`src/rtl/timer_apb_arbiter.sv`:
```
//-----------------------------------------------------------------------------
// timer_apb_arbiter
//
// Purpose:
//   2:1 APB arbiter sharing the timer APB slave port between a CPU requester
//   (m0) and a debug/DMA requester (m1). Each transfer is granted either
//   round-robin or with fixed priority to m0. A clean SETUP/ACCESS sequence
//   is regenerated downstream from registered command fields. The response
//   goes only to the granted requester.
//
// Ports:
//   sys_clk, sys_rst_n         clock (rising edge), async active-low reset
//   mN_psel/penable/pwrite     requester N control (N = 0,1); penable ignored
//   mN_paddr/pwdata/pstrb      requester N command fields
//   mN_prdata/pready/pslverr   requester N response (zero when not granted)
//   tim_psel/penable           downstream phase control
//   tim_pwrite/paddr/pwdata    registered command of the granted transfer
//   tim_pstrb                  registered strobes, forced to zero on reads
//   tim_prdata/pready/pslverr  downstream slave response
//
// Configuration:
//   TIMER_ARB_TIMEOUT_EN  when defined, an ACCESS phase that lasts
//                         TIMEOUT_CYC cycles without tim_pready is
//                         terminated with an error response.
//-----------------------------------------------------------------------------
`timescale 1ns/1ps

module timer_apb_arbiter #(
    parameter int ADDR_W      = 13,
    parameter int DATA_W      = 32,
    parameter int FIXED_PRIO  = 0,
    parameter int TIMEOUT_CYC = 16
) (
    input  logic                  sys_clk,
    input  logic                  sys_rst_n,

    input  logic                  m0_psel,
    input  logic                  m0_penable,
    input  logic                  m0_pwrite,
    input  logic [ADDR_W-1:0]     m0_paddr,
    input  logic [DATA_W-1:0]     m0_pwdata,
    input  logic [DATA_W/8-1:0]   m0_pstrb,
    output logic [DATA_W-1:0]     m0_prdata,
    output logic                  m0_pready,
    output logic                  m0_pslverr,

    input  logic                  m1_psel,
    input  logic                  m1_penable,
    input  logic                  m1_pwrite,
    input  logic [ADDR_W-1:0]     m1_paddr,
    input  logic [DATA_W-1:0]     m1_pwdata,
    input  logic [DATA_W/8-1:0]   m1_pstrb,
    output logic [DATA_W-1:0]     m1_prdata,
    output logic                  m1_pready,
    output logic                  m1_pslverr,

    output logic                  tim_psel,
    output logic                  tim_penable,
    output logic                  tim_pwrite,
    output logic [ADDR_W-1:0]     tim_paddr,
    output logic [DATA_W-1:0]     tim_pwdata,
    output logic [DATA_W/8-1:0]   tim_pstrb,
    input  logic [DATA_W-1:0]     tim_prdata,
    input  logic                  tim_pready,
    input  logic                  tim_pslverr
);

    typedef enum logic [1:0] {
        IDLE   = 2'd0,
        SETUP  = 2'd1,
        ACCESS = 2'd2
    } state_t;

    state_t state;
    state_t state_next;

    logic grant;
    logic last_grant;
    logic any_req;
    logic pick;
    logic complete;
    logic timed_out;
    logic [DATA_W-1:0] rsp_data;
    logic rsp_err;

    // Requester enables play no part in arbitration.
    logic unused_penable;
    assign unused_penable = m0_penable ^ m1_penable;

    assign any_req = m0_psel | m1_psel;

    // On a tie, round-robin hands the grant to whoever was not served last.
    always_comb begin
        pick = 1'b0;
        if (m0_psel && m1_psel) begin
            pick = (FIXED_PRIO != 0) ? 1'b0 : ~last_grant;
        end else if (m1_psel) begin
            pick = 1'b1;
        end
    end

`ifdef TIMER_ARB_TIMEOUT_EN
    localparam int CNT_W = $clog2(TIMEOUT_CYC + 1);

    logic [CNT_W-1:0] wait_cnt;

    // A ready in the timeout cycle wins, so the timeout needs tim_pready low.
    assign timed_out = (state == ACCESS) && !tim_pready &&
                       (wait_cnt == CNT_W'(TIMEOUT_CYC));

    always_ff @(posedge sys_clk or negedge sys_rst_n) begin
        if (!sys_rst_n) begin
            wait_cnt <= '0;
        end else if (state == SETUP) begin
            wait_cnt <= '0;
        end else if ((state == ACCESS) && !tim_pready && !timed_out) begin
            wait_cnt <= wait_cnt + 1'b1;
        end
    end
`else
    localparam int UNUSED_TIMEOUT = TIMEOUT_CYC;

    assign timed_out = 1'b0;
`endif

    assign complete = (state == ACCESS) && (tim_pready || timed_out);

    // A forced termination returns zero data with an error flag.
    assign rsp_data = tim_pready ? tim_prdata : '0;
    assign rsp_err  = tim_pready ? tim_pslverr : 1'b1;

    always_ff @(posedge sys_clk or negedge sys_rst_n) begin
        if (!sys_rst_n) begin
            state <= IDLE;
        end else begin
            state <= state_next;
        end
    end

    // A response reaches a requester only while it still holds psel; a
    // requester that abandoned its granted transfer never sees the result.
    always_comb begin
        state_next  = state;
        tim_psel    = 1'b0;
        tim_penable = 1'b0;
        m0_pready   = 1'b0;
        m0_pslverr  = 1'b0;
        m0_prdata   = '0;
        m1_pready   = 1'b0;
        m1_pslverr  = 1'b0;
        m1_prdata   = '0;
        case (state)
            IDLE: begin
                if (any_req) begin
                    state_next = SETUP;
                end
            end
            SETUP: begin
                tim_psel   = 1'b1;
                state_next = ACCESS;
            end
            ACCESS: begin
                tim_psel    = 1'b1;
                tim_penable = 1'b1;
                if (complete) begin
                    state_next = IDLE;
                    if (!grant && m0_psel) begin
                        m0_pready  = 1'b1;
                        m0_pslverr = rsp_err;
                        m0_prdata  = rsp_data;
                    end
                    if (grant && m1_psel) begin
                        m1_pready  = 1'b1;
                        m1_pslverr = rsp_err;
                        m1_prdata  = rsp_data;
                    end
                end
            end
            default: begin
                state_next = IDLE;
            end
        endcase
    end

    // Command fields are captured only at grant time, so they stay stable
    // for the whole SETUP/ACCESS sequence whatever the requesters do.
    always_ff @(posedge sys_clk or negedge sys_rst_n) begin
        if (!sys_rst_n) begin
            grant      <= 1'b0;
            last_grant <= 1'b1;
            tim_pwrite <= 1'b0;
            tim_paddr  <= '0;
            tim_pwdata <= '0;
            tim_pstrb  <= '0;
        end else begin
            if ((state == IDLE) && any_req) begin
                grant      <= pick;
                tim_pwrite <= pick ? m1_pwrite : m0_pwrite;
                tim_paddr  <= pick ? m1_paddr  : m0_paddr;
                tim_pwdata <= pick ? m1_pwdata : m0_pwdata;
                if (pick ? m1_pwrite : m0_pwrite) begin
                    tim_pstrb <= pick ? m1_pstrb : m0_pstrb;
                end else begin
                    tim_pstrb <= '0;
                end
            end
            if (complete) begin
                last_grant <= grant;
            end
        end
    end

endmodule
```
`config.mk`:
```
export PLATFORM = ihp-sg13g2
export DESIGN_NAME = timer_apb_arbiter
export DESIGN_NICKNAME = d
export VERILOG_FILES = /design/src/rtl/timer_apb_arbiter.sv
export SDC_FILE = /design/constraint.sdc
export NUM_CORES = 1
export LEC_CHECK = 0
export BUFFER_PORTS_ARGS = -buffer_cell sg13g2_buf_2
export CAP_MARGIN = 40
export CORE_MARGIN = 20
export CORE_UTILIZATION = 49
export CTS_CLUSTER_DIAMETER = 80
export CTS_CLUSTER_SIZE = 4
export DETAILED_ROUTE_END_ITERATION = 12
export PLACE_DENSITY = 0.95
export SLEW_MARGIN = 40
export SYNTH_ARGS = -nofsm -noshare
export SYNTH_HDL_FRONTEND = slang
export SYNTH_SLANG_ARGS = --single-unit
```
`constraint.sdc`:
```
create_clock -name sys_clk -period 1.9 [get_ports sys_clk]
set_input_delay 0.285 -clock sys_clk [delete_from_list [all_inputs] [get_ports sys_clk]]
set_output_delay 0.285 -clock sys_clk [all_outputs]
set_load 0.01 [all_outputs]
```
Word level (Yosys, flattened, before mapping)

Index checks and enable logic that the tools add are counted.

Word-level logic and storage cells: 54
Bits in registers: 54
Output and inout bits: 120

Multiplexer cells: 32
Equal/unequal tests: 4
Reduce and logical (&&, ||, !) cells: 9
Bitwise operators: 2

Operators with widths:

| cell                 | number |
|---|---|
| $mux W32             | 8 |
| $mux W1              | 18 |
| $mux W13             | 1 |
| $mux W4              | 2 |
| $pmux W2 S3          | 1 |
| $logic_and A1 B1 Y1  | 5 |
| $mux W2              | 2 |
| $ne A2 B2 Y1 const B | 2 |
| $eq A2 B1 Y1 const B | 1 |
| $eq A2 B2 Y1 const B | 1 |
| $logic_not A2 Y1     | 1 |
| $reduce_and A2 Y1    | 1 |
| $reduce_or A2 Y1     | 1 |
| $logic_not A1 Y1     | 1 |
| $not A1 Y1           | 1 |
| $or A1 B1 Y1         | 1 |

Depth between registers and ports, before layout

Gate-level depths: netlist of run 1.

Depth after elaboration: 5
Depth in mapped cells: 6
Mapped depth without buffers: 3

Worst setup path before layout of run 1

OpenSTA, ideal clock, no wires.

Path kind: in2out
From: input tim_pready
To: output m0_prdata[22]
Data required time: 1.615 ns
Buffers on the path: 2
Data arrival time: 0.850 ns
Setup slack: 0.765 ns
Cell stages on the path: 5
Path through: nand3b_1 nor3_2 buf_8 buf_16 and2_1

Cells in the longest elaborated chain, start to end: 4
Elaborated cells on any way between the ends: 5
Those cells by class: 4 x mux; 1 x reduce/logical

RTL lines:

| item        | line | RTL |
|---|---|---|
| from (decl) | 64   | `input logic tim_pready,` |
| $mux W32    | 129  | `assign rsp_data = tim_pready ? tim_prdata : '0;` |
| $mux W32    | 167  | `if (!grant && m0_psel) begin` |
| $mux W32 *  | 165  | `if (complete) begin` |
| $mux W32 *  | 152  | `case (state)` |
| to (decl)   | 43   | `output logic [DATA_W-1:0] m0_prdata,` |

Every way passes the cells marked *; elsewhere a longest branch is shown, timed or not.

Worst setup path after layout of run 1

From: register state[1]
To: output m1_prdata[16]

Cells in the longest elaborated chain, start to end: 4

RTL lines:

| item                   | line     | RTL |
|---|---|---|
| from (decl)            | 74       | `state_t state;` |
| from (signal assigned) | 136      | `state <= state_next;` |
| $eq A2 B2 Y1 *         | 126, 152 |  |
| $logic_and A1 B1 Y1    | 126      | `assign complete = (state == ACCESS) && (tim_pready \|\| timed_out);` |
| $mux W32               | 165      |  |
| $mux W32 *             | 152      |  |
| to (decl)              | 53       | `output logic [DATA_W-1:0] m1_prdata,` |

Marks and branches as above.

==> reports/metrics.cfg, run 1 <==
[global_routing]
grt_use_metal2=0.312
overflow=0
grtUsageTotal=0.118
grt_pass1_wl_microns=32500
grt_pass1_vias=4450
use_metal3=0.166
grt_busiest_layer=Metal2
antenna_found_initial=0
grtUsagemetal4=0.0114
grt_max_degree=9

[synthesis]
yosysWarnings=1
ys_seq_elements=54
synth_cell_types=22
synth_top_area_share=0.391
yosysSeqAreaShare=0.391
synth_largest_area_cell=dfrbpq_1
synthTopCellsByCount=and2_1, a21oi_1, dfrbpq_1
ys.flop_type=dfrbpq_1
syn_area_per_cell_sq_um=15.0
yosysMostFrequentCell=and2_1
netlist_instances=451
syn_area_sq_um=6770
synth_area_leaders=dfrbpq_1, and2_1, a21oi_1
syn_nets=591

[critical_path]
crit_chain=nand3b_1, nor3_2, buf_1, buf_1, and2_1, buf_2
rrSetupSlack_ns=0.66
critPathMostFrequentCell=buf_1
start_kind=flop
worstPathMaxFanout=8
end_kind=primary output
r2r-end=tim_pwdata[28]
worst_r2r_path_depth=5
critical_path_required_ns=1.62
cp_slowest_stage_delay_ns=0.23
path_delay_family=simple AND/OR/NAND/NOR gates
slowest_stage=dfrbpq_1
worst-path-buf-inv=3
r2r_start=last_grant
crit_type=reg2out
cp.arrival_ns=1.41

[routing]
vias=4672
detail_route.wl_per_cell_microns=29.9
drtAntennaViolNets=0
first_iter_violations=394
drcViolationCount=0
drt-total-wl_microns=22400
vias_per_cell=6.25
drtPass1Iterations=5

[sta]
slew_headroom=0.835
grt_setup_unrepaired=no
setup_viol=0
fin_crit_sh=0.894
drv_slew=0
fin_worst_skew_ns=0.00293
tns_ns=0
finalHoldViolations=0
fanout_violations=0
tightestPinTransition_ns=0.414
period_needed_ns=1.70
fmax_mhz=589
setup_ws_ns=0.202

[power_and_ir_drop]
leakage_uw=0.323
switching_share=0.327
peakVddDrop_mv=8.42
comb_power_share=0.397
power.share.sequential=0.517
p_clk_frac=0.087
p_sw_uw=1570
powerDensity_nw_per_um2=527
internal_power_uw=3230

[floorplanning]
die_h_microns=158
initial_core_util=0.509
rows=30
die_area_sq_um=24800
taps=0
core_sq_um=13300
die_w_microns=158
ios=260

[placement]
hpwl_microns=19000
gp_congestion=0.644
place_ws_ns=0.324
port_buffers=257

[final_layout]
n_antenna_cell=0
nets=888
syn_to_final_growth_pct=34.5
final_layout_size_suffix_gt1_frac=0.368
fillers=678

[cts]
insertion_delay_ns=0.23
cts_tree=done
numCtsBuffers=9
cts_resized=0
cts_setup_buffers=0
cts.clk_slew.worst_paths_ns=0.05
clock_path_buffers=2
cts_sinks=54
htree_levels=3
cts-root-buf=buf_4
hold_buffers=0

[worst_hold_path]
hold_end=state[1]
min_from=tim_pready
min_delay_path_depth=2
hold_path.class=in2reg

[job]
cap_violations=0

[status]
outcome=finished clean

[final cells by class]
cell class                 instances  area (sq um)  share of cell area
multi-input combinational        336          3320               0.365
timing repair buffer             343          2960               0.326
sequential                        54          2650               0.291
clock buffer                       9           131              0.0144
inverter                           4          23.6             0.00259
clock inverter                     2          10.9             0.00120
[worst max path at each step]
stage / startpoint / end / slack, ns / depth (start not counted)
after CTS: state[1] / m1_prdata[14] / 0.17 / 6
after detailed placement: tim_pready / m1_prdata[14] / 0.32 / 7
after global routing: state[1] / m1_prdata[13] / 0.04 / 6
final: state[1] / m1_prdata[16] / 0.20 / 6
after floorplan: tim_pready / m0_prdata[22] / 0.77 / 5
after global placement: tim_pready / m1_prdata[16] / 0.36 / 7
[cell families (layout without fill, tap and decap cells)]
| logic type | count (synthesis) | after routing | share of synthesized area |
|---|---|---|---|
| flip-flops | 54 | 54 | 0.391 |
| buffers and inverters | 61 | 358 | 0.118 |
| AND/OR/NAND/NOR | 145 | 145 | 0.198 |
| AO/OA/AOI/OAI | 191 | 191 | 0.293 |
[flip-flops by register name, indices dropped and copies added, names as in the netlist]
name and count:
state 2, last_grant 1, tim_paddr 13, tim_pstrb 4
tim_pwdata 32, tim_pwrite 1, grant 1
[placed cells by master (no fill, tap or decap)]
cell,n
nand2b_1,3
inv_1,5
buf_2,262
and2_1,117
or2_2,1
or2_1,1
inv_2,1
nand3b_1,1
dfrbpq_1,54
nand4_1,8
nor2_1,3
nand2_1,3
a21oi_1,92
a221oi_1,46
nand3_1,5
nor2b_1,1
buf_4,9
nor3_2,2
buf_1,81
o21ai_1,53
[metrics by stage]
step / std cells / hold WS, ns / cell area (sq um) / utilization / total power [uW]
5_1_grt: 748 / 0.180 / 9100 / 0.685 / 5050
2_1_floorplan: 451 / 0.280 / 6770 / - / 3510
3_5_place_dp: 737 / 0.274 / 8960 / 0.674 / 4380
6_report: 748 / 0.204 / 9100 / 0.685 / 4800
4_1_cts: 748 / 0.195 / 9100 / 0.685 / 4800
3_3_place_gp: 737 / 0.272 / 8960 / 0.674 / 4280
[power by group through the flow]
| stage | Sequential, uW | Clock (uW) | Combinational, uW |
|---|---|---|---|
| 3_3_place_gp | 2480 | 0 | 1810 |
| 6_report | 2480 | 416 | 1900 |
| 2_1_floorplan | 2550 | 0 | 954 |
| 4_1_cts | 2480 | 427 | 1900 |
| 3_5_place_dp | 2500 | 0 | 1880 |
| 5_1_grt | 2510 | 461 | 2080 |
[metal layers]
metal / up-vias / routed length, microns
Metal1: 2261 / -
Metal2: 2151 / 11500
Metal3: 253 / 9270
Metal4: 7 / 1530
Metal5: - / 34
Note: power is estimated with default switching activity, not from simulation.
==> run 2: changes to the inputs <==
- CORE_UTILIZATION: 49 -> 41
- PLACE_DENSITY: 0.95 -> 0.85
- clock period: 1.9 -> 1.43 ns (I/O delays scaled with it)
==> run 2 against run 1 <==
Non-clock buffer count rose by 10. Power rose by 35%. Register-to-register slack lost 0.38 ns. Clock skew is 0.0012 ns higher. Sequential cell count stayed put. Combinational power rose by 37%. Utilization down 9.1 points. Routed wire length grew 1.4%. Die area rose by 14%. Critical endpoint is now m0_prdata[3]. Largest cell class is now buffers. Highest routed layer is now Metal4.
==> reports/metrics.cfg, run 2 (synthesis gave the netlist of run 1 again) <==
[final_layout]
n_antenna_cell=0  ; unchanged
syn_to_final_growth_pct=40.3
reg_top3=tim_pwdata (32), tim_paddr (13), tim_pstrb (4)
mostFrequentLayoutCells=buf_2, and2_1, a21oi_1
regMostFlops=tim_pwdata
final_layout_size_suffix_gt1_frac=0.385  ; +0.0176
fin_area_sq_um=9490  ; +4.3%
fillers=891  ; +31%
final_cells=758  ; +1.3%
largest_reg_flops=32  ; unchanged
nets=898  ; +1.1%
layout_commonest_cell=buf_2

[critical_path]
critPathMostFrequentCell=buf_2
crit_type=reg2out
start_kind=flop
worstPathMaxFanout=8  ; unchanged
end_kind=primary output
critical_path_required_ns=1.22  ; -0.40 ns
slowest_stage=dfrbpq_2
cp_slowest_stage_delay_ns=0.21  ; -0.02 ns
crit_chain=nand3b_1, nor3_2, buf_2, buf_8, and2_1, buf_2
cp.arrival_ns=1.17  ; -0.24 ns

[cts]
hold_buffers=0  ; unchanged
cts_tree=done
insertion_delay_ns=0.23  ; about the same
numCtsBuffers=9  ; unchanged
cts-root-buf=buf_4
clock_path_buffers=2  ; unchanged
cts_sinks=54  ; unchanged
cts.clk_slew.worst_paths_ns=0.05  ; about the same
htree_levels=3  ; unchanged

[placement]
port_buffers=257  ; unchanged
place_ws_ns=0.0548  ; -0.269 ns
gp_congestion=0.658  ; +2.1%
hpwl_microns=19200  ; +1.1%
placed_cell_area_sq_um=9040  ; +0.89%
place_inst=741  ; +0.54%

[sta]
fmax_mhz=722
tns_ns=0  ; unchanged
fin_crit_sh=0.969
period_needed_ns=1.39
tightestPinTransition_ns=0.231  ; -0.183 ns
grt_setup_unrepaired=yes
fanout_violations=0  ; unchanged
setup_ws_ns=0.0449  ; -0.157 ns
drv_slew=0  ; unchanged
finalHoldViolations=0  ; unchanged
slew_headroom=0.908  ; +0.0730
fin_worst_skew_ns=0.00416  ; +0.00123 ns
setup_viol=0  ; unchanged

[global_routing]
grtUsageTotal=0.105  ; -0.0133
overflow=0  ; unchanged
grt_pass1_vias=4650  ; +4.5%
grt_pass1_wl_microns=33600  ; +3.5%
antenna_found_initial=0  ; unchanged
grt_max_degree=9  ; unchanged

[routing]
vias_per_cell=5.93  ; -5.1%
first_iter_violations=214  ; -46%
wl_metal4_microns=1050  ; -32%
vias=4495  ; -3.8%
drcViolationCount=0  ; unchanged
wl_metal3_microns=10100  ; +9.1%
wl_metal2_microns=11500  ; about the same
drtAntennaViolNets=0  ; unchanged
drt-total-wl_microns=22700  ; +1.4%
drtPass1Iterations=4  ; -1
detail_route.wl_per_cell_microns=29.9  ; about the same

[power_and_ir_drop]
p_sw_uw=2100  ; +34%
p_clk_frac=0.088  ; about the same
internal_power_uw=4370  ; +35%
switching_share=0.325  ; -0.00162
leakage_uw=0.475  ; +47%
power_uw=6470  ; +35%
powerDensity_nw_per_um2=682  ; +29%
power.share.sequential=0.511  ; -0.006
peakVddDrop_mv=5.08  ; -40%
comb_power_share=0.402  ; +0.005

[floorplanning]
die_w_microns=168  ; +7.0%
die_h_microns=168  ; +7.0%
initial_core_util=0.423  ; -0.0862
ios=260  ; unchanged
taps=0  ; unchanged
core_sq_um=16000  ; +20%
rows=33  ; +10%
die_area_sq_um=28400  ; +14%

[job]
cap_violations=0  ; unchanged

[status]
outcome=finished clean

[worst_hold_path]
hold_path.class=in2reg

[run 2: what timing repair did]
item / CTS / global route
resized for setup: 12 / 21
setup buffers: 4 / 2
pin swaps: 3 / 50
setup endpoints to repair: 51 / 64
[run 2: area by class of cell]
type | instances | area, sq um | share of cell area
Sequential cell | 54 | 2650 | 0.279
Multi-Input combinational cell | 336 | 3320 | 0.350
Inverter | 4 | 23.6 | 0.00249
Timing Repair Buffer | 353 | 3350 | 0.353
Clock inverter | 2 | 10.9 | 0.00115
Clock buffer | 9 | 131 | 0.0138
[run 2: critical path, delay by kind of cell, from the launching register on]
family,cells,cell delay (ns)
buffers and inverters,3,0.30
flip-flops,1,0.21
AND/OR/NAND/NOR,3,0.42
[run 2: worst paths after layout]
path                            cells after the start     startpoint  slack [ns]             end
worst max-delay path                                6       state[1]        0.04    m0_prdata[3]
worst min-delay path                                2     tim_pready        0.13        state[1]
min in group asynchronous                           1      sys_rst_n        0.24  tim_pwdata[26]
max in group asynchronous                           3      sys_rst_n        0.80  tim_pwdata[11]
worst min register to register                      2  tim_pwdata[5]        0.29   tim_pwdata[5]
worst max register to register                      6       state[0]        0.28   tim_pwdata[6]
[run 2: metal layers]
metal / vias up / part of all wire / global-route usage
Metal5: - / 0 / 0
Metal4: 0 / 0.046 / 0.00339
Metal3: 175 / 0.45 / 0.164
Metal2: 2041 / 0.51 / 0.263
Metal1: 2279 / - / -
[run 2: power groups by stage]
stage          Clock [uW]  Sequential [uW]  Combinational, uW
2_1_floorplan           0             3390               1270
3_3_place_gp            0             3300               2420
3_5_place_dp            0             3330               2520
4_1_cts               589             3310               2540
5_1_grt               646             3350               2880
6_report              567             3300               2600
[run 2: metrics by stage]
step	hold WS, ns	util
2_1_floorplan	0.280	-
3_3_place_gp	0.272	0.565
3_5_place_dp	0.278	0.565
4_1_cts	0.124	0.578
5_1_grt	0.108	0.594
6_report	0.132	0.594
==> run 3: changes to the inputs <==
- ABC_AREA: default -> 1
- CORE_UTILIZATION: 41 -> 39
==> run 3 against run 2 <==
Maximum frequency increased by 1.7%. Sequential cell count unchanged. Utilization grew 0.35 points. Setup slack gained 0.023 ns. Final area fell by 11%. Largest cell class unchanged. Power fell by 4.3%. Sequential power hardly changed. Cell count is 5.3% lower.
==> reports/metrics.cfg, run 3 <==
[power_and_ir_drop]
peakVddDrop_mv=14.0  ; +180%
leakage_uw=0.412  ; -13%
powerDensity_nw_per_um2=732  ; +7.3%
power_uw=6190  ; -4.3%

[critical_path]
critical_path_required_ns=1.22  ; about the same
r2r_start=state[1]
worstPathMaxFanout=8  ; unchanged
cp.arrival_ns=1.15  ; -0.02 ns
start_kind=flop
r2r-end=tim_paddr[12]
cp-startpoint=state[1]
end_kind=primary output
crit_type=reg2out
rrSetupSlack_ns=0.29  ; about the same
crit_end=m0_prdata[11]
worst_r2r_path_depth=8  ; +2

[synthesis]
yosysWarnings=1  ; unchanged
syn_area_sq_um=5740  ; -15%
synth-compound-area-share=0.169  ; -0.124
synth_top_area_share=0.461  ; +0.0702
ys.flop_type=dfrbpq_1
netlist_instances=418  ; -7.3%
synth_xor_xnor_area_share=0.00253  ; +0.00253
synth_comb_area_leader=simple AND/OR/NAND/NOR gates
synth_mux_area_frac=0  ; unchanged
synth_largest_area_cell=dfrbpq_1
synthTopCellsByCount=inv_1, nand2_1, dfrbpq_1
synth-simple-area-share=0.226  ; +0.0280
syn_nets=558  ; -5.6%
ys_seq_elements=54  ; unchanged
yosysMostFrequentCell=inv_1
synth_area_leaders=dfrbpq_1, a22oi_1, inv_1
yosysSeqAreaShare=0.461  ; +0.0702
synth_cell_types=23  ; +4.5%
syn_area_per_cell_sq_um=13.7  ; -8.5%

[final_layout]
largest_reg_flops=32  ; unchanged
layout_commonest_cell=buf_2
reg_top3=tim_pwdata (32), tim_paddr (13), tim_pstrb (4)
final_layout_size_suffix_gt1_frac=0.444  ; +0.0591
n_antenna_cell=0  ; unchanged
mostFrequentLayoutCells=buf_2, inv_1, nand2_1
regMostFlops=tim_pwdata
syn_to_final_growth_pct=47.5
nets=858  ; -4.5%

[sta]
tns_ns=0  ; unchanged
tightestPinTransition_ns=0.231  ; +0.0000999 ns
drv_slew=0  ; unchanged
grt_setup_unrepaired=no
fin_crit_sh=0.952  ; -0.0163
hold_slack_ns=0.151  ; +0.0191 ns
slew_headroom=0.908  ; about the same
fanout_violations=0  ; unchanged
fin_worst_skew_ns=0.00480  ; +0.000637 ns
fmax_mhz=734  ; +1.7%
period_needed_ns=1.36  ; -0.0233 ns
finalHoldViolations=0  ; unchanged
setup_viol=0  ; unchanged

[cts]
cts_sinks=54  ; unchanged
clock_path_buffers=2  ; unchanged
numCtsBuffers=9  ; unchanged
cts-root-buf=buf_4
cts_tree=done
hold_buffers=0  ; unchanged
htree_levels=3  ; unchanged
cts.clk_slew.worst_paths_ns=0.05  ; about the same
insertion_delay_ns=0.23  ; about the same

[floorplanning]
rows=31  ; -6.1%
die_area_sq_um=26000  ; -8.3%
die_w_microns=161  ; -4.3%
ios=260  ; unchanged
taps=0  ; unchanged
die_h_microns=161  ; -4.3%
core_sq_um=14200  ; -11%
initial_core_util=0.405  ; -0.0185

[routing]
drt-total-wl_microns=19300  ; -15%
drtPass1Iterations=4  ; unchanged
vias_per_cell=5.24  ; -12%
drcViolationCount=0  ; unchanged
first_iter_violations=200  ; -6.5%
vias=3764  ; -16%
detail_route.wl_per_cell_microns=26.8  ; -10%
drtAntennaViolNets=0  ; unchanged

[global_routing]
overflow=0  ; unchanged
grt_max_degree=9  ; unchanged
grtUsageTotal=0.0961  ; -0.00850
antenna_found_initial=0  ; unchanged
grt_pass1_wl_microns=27800  ; -17%
grt_pass1_vias=3856  ; -17%

[job]
cap_violations=0  ; unchanged

[status]
outcome=finished clean

[worst_hold_path]
hold_path.class=in2reg

[placement]
gp_congestion=0.647  ; -1.7%
port_buffers=257  ; unchanged
hpwl_microns=16900  ; -12%

[run 3: cells by family (layout without fill, tap and decap cells)]
group,after synthesis,count (layout)
flip-flops,54,54
XOR/XNOR,1,1
AND/OR/NAND/NOR,145,145
AO/OA/AOI/OAI,98,98
buffers and inverters,120,420
[run 3: layout make-up]
class / count / area [sq um]
Clock buffer: 9 / 131
Clock inverter: 2 / 10.9
Fill cell: 795 / 5710
Inverter: 90 / 497
Multi-Input combinational cell: 244 / 2290
Sequential cell: 54 / 2650
Timing Repair Buffer: 319 / 2890
[run 3: metrics by stage]
| step | util | setup WS, ns | area (sq um) | std cells |
|---|---|---|---|---|
| finish | 0.597 | 0.0682 | 8460 | 718 |
| global route | 0.597 | 0.000471 | 8460 | 718 |
| CTS | 0.593 | 0.00125 | 8410 | 716 |
| detailed placement | 0.583 | 0.202 | 8260 | 705 |
| global placement | 0.583 | 0.237 | 8260 | 705 |
| floorplan | - | 0.413 | 5740 | 418 |
[run 3: how the worst min path moves through the flow]
stage                            start       endpoint  slack, ns  cells past startpoint
after detailed placement  tim_pstrb[1]   tim_pstrb[1]       0.28                      2
after global placement    tim_pstrb[0]   tim_pstrb[0]       0.28                      2
after CTS                 m1_paddr[10]  tim_paddr[10]       0.14                      3
after floorplan             last_grant     last_grant       0.27                      2
final                      m1_paddr[0]   tim_paddr[0]       0.15                      3
after global routing      m1_pwdata[2]  tim_pwdata[2]       0.13                      3
[run 3: metal layers]
| layer | track usage | wire length (microns) | share of wire |
|---|---|---|---|
| Metal5 | 0 | 0 | 0 |
| Metal2 | 0.225 | 9340 | 0.48 |
| Metal4 | 0 | 402 | 0.021 |
| Metal3 | 0.166 | 9520 | 0.49 |
[run 3: power breakdown]
part           switching (uW)  internal, uW  total (uW)
logic                    1310          1060        2380
registers                 239          3030        3270
clock network             310           236         547
[run 3: what timing repair did]
action	in CTS	in global routing
setup buffers	0	2
pin swaps	0	1
resized for setup	4	9
setup endpoints to repair	24	48
[run 3: critical path, cell delays in order, from the launching register on]
cell and delay [ns]:
dfrbpq_2 0.19, inv_2 0.03, nor2_2 0.08, nand4_1 0.11
buf_4 0.13, buf_1 0.14, nor2_1 0.13, buf_2 0.12
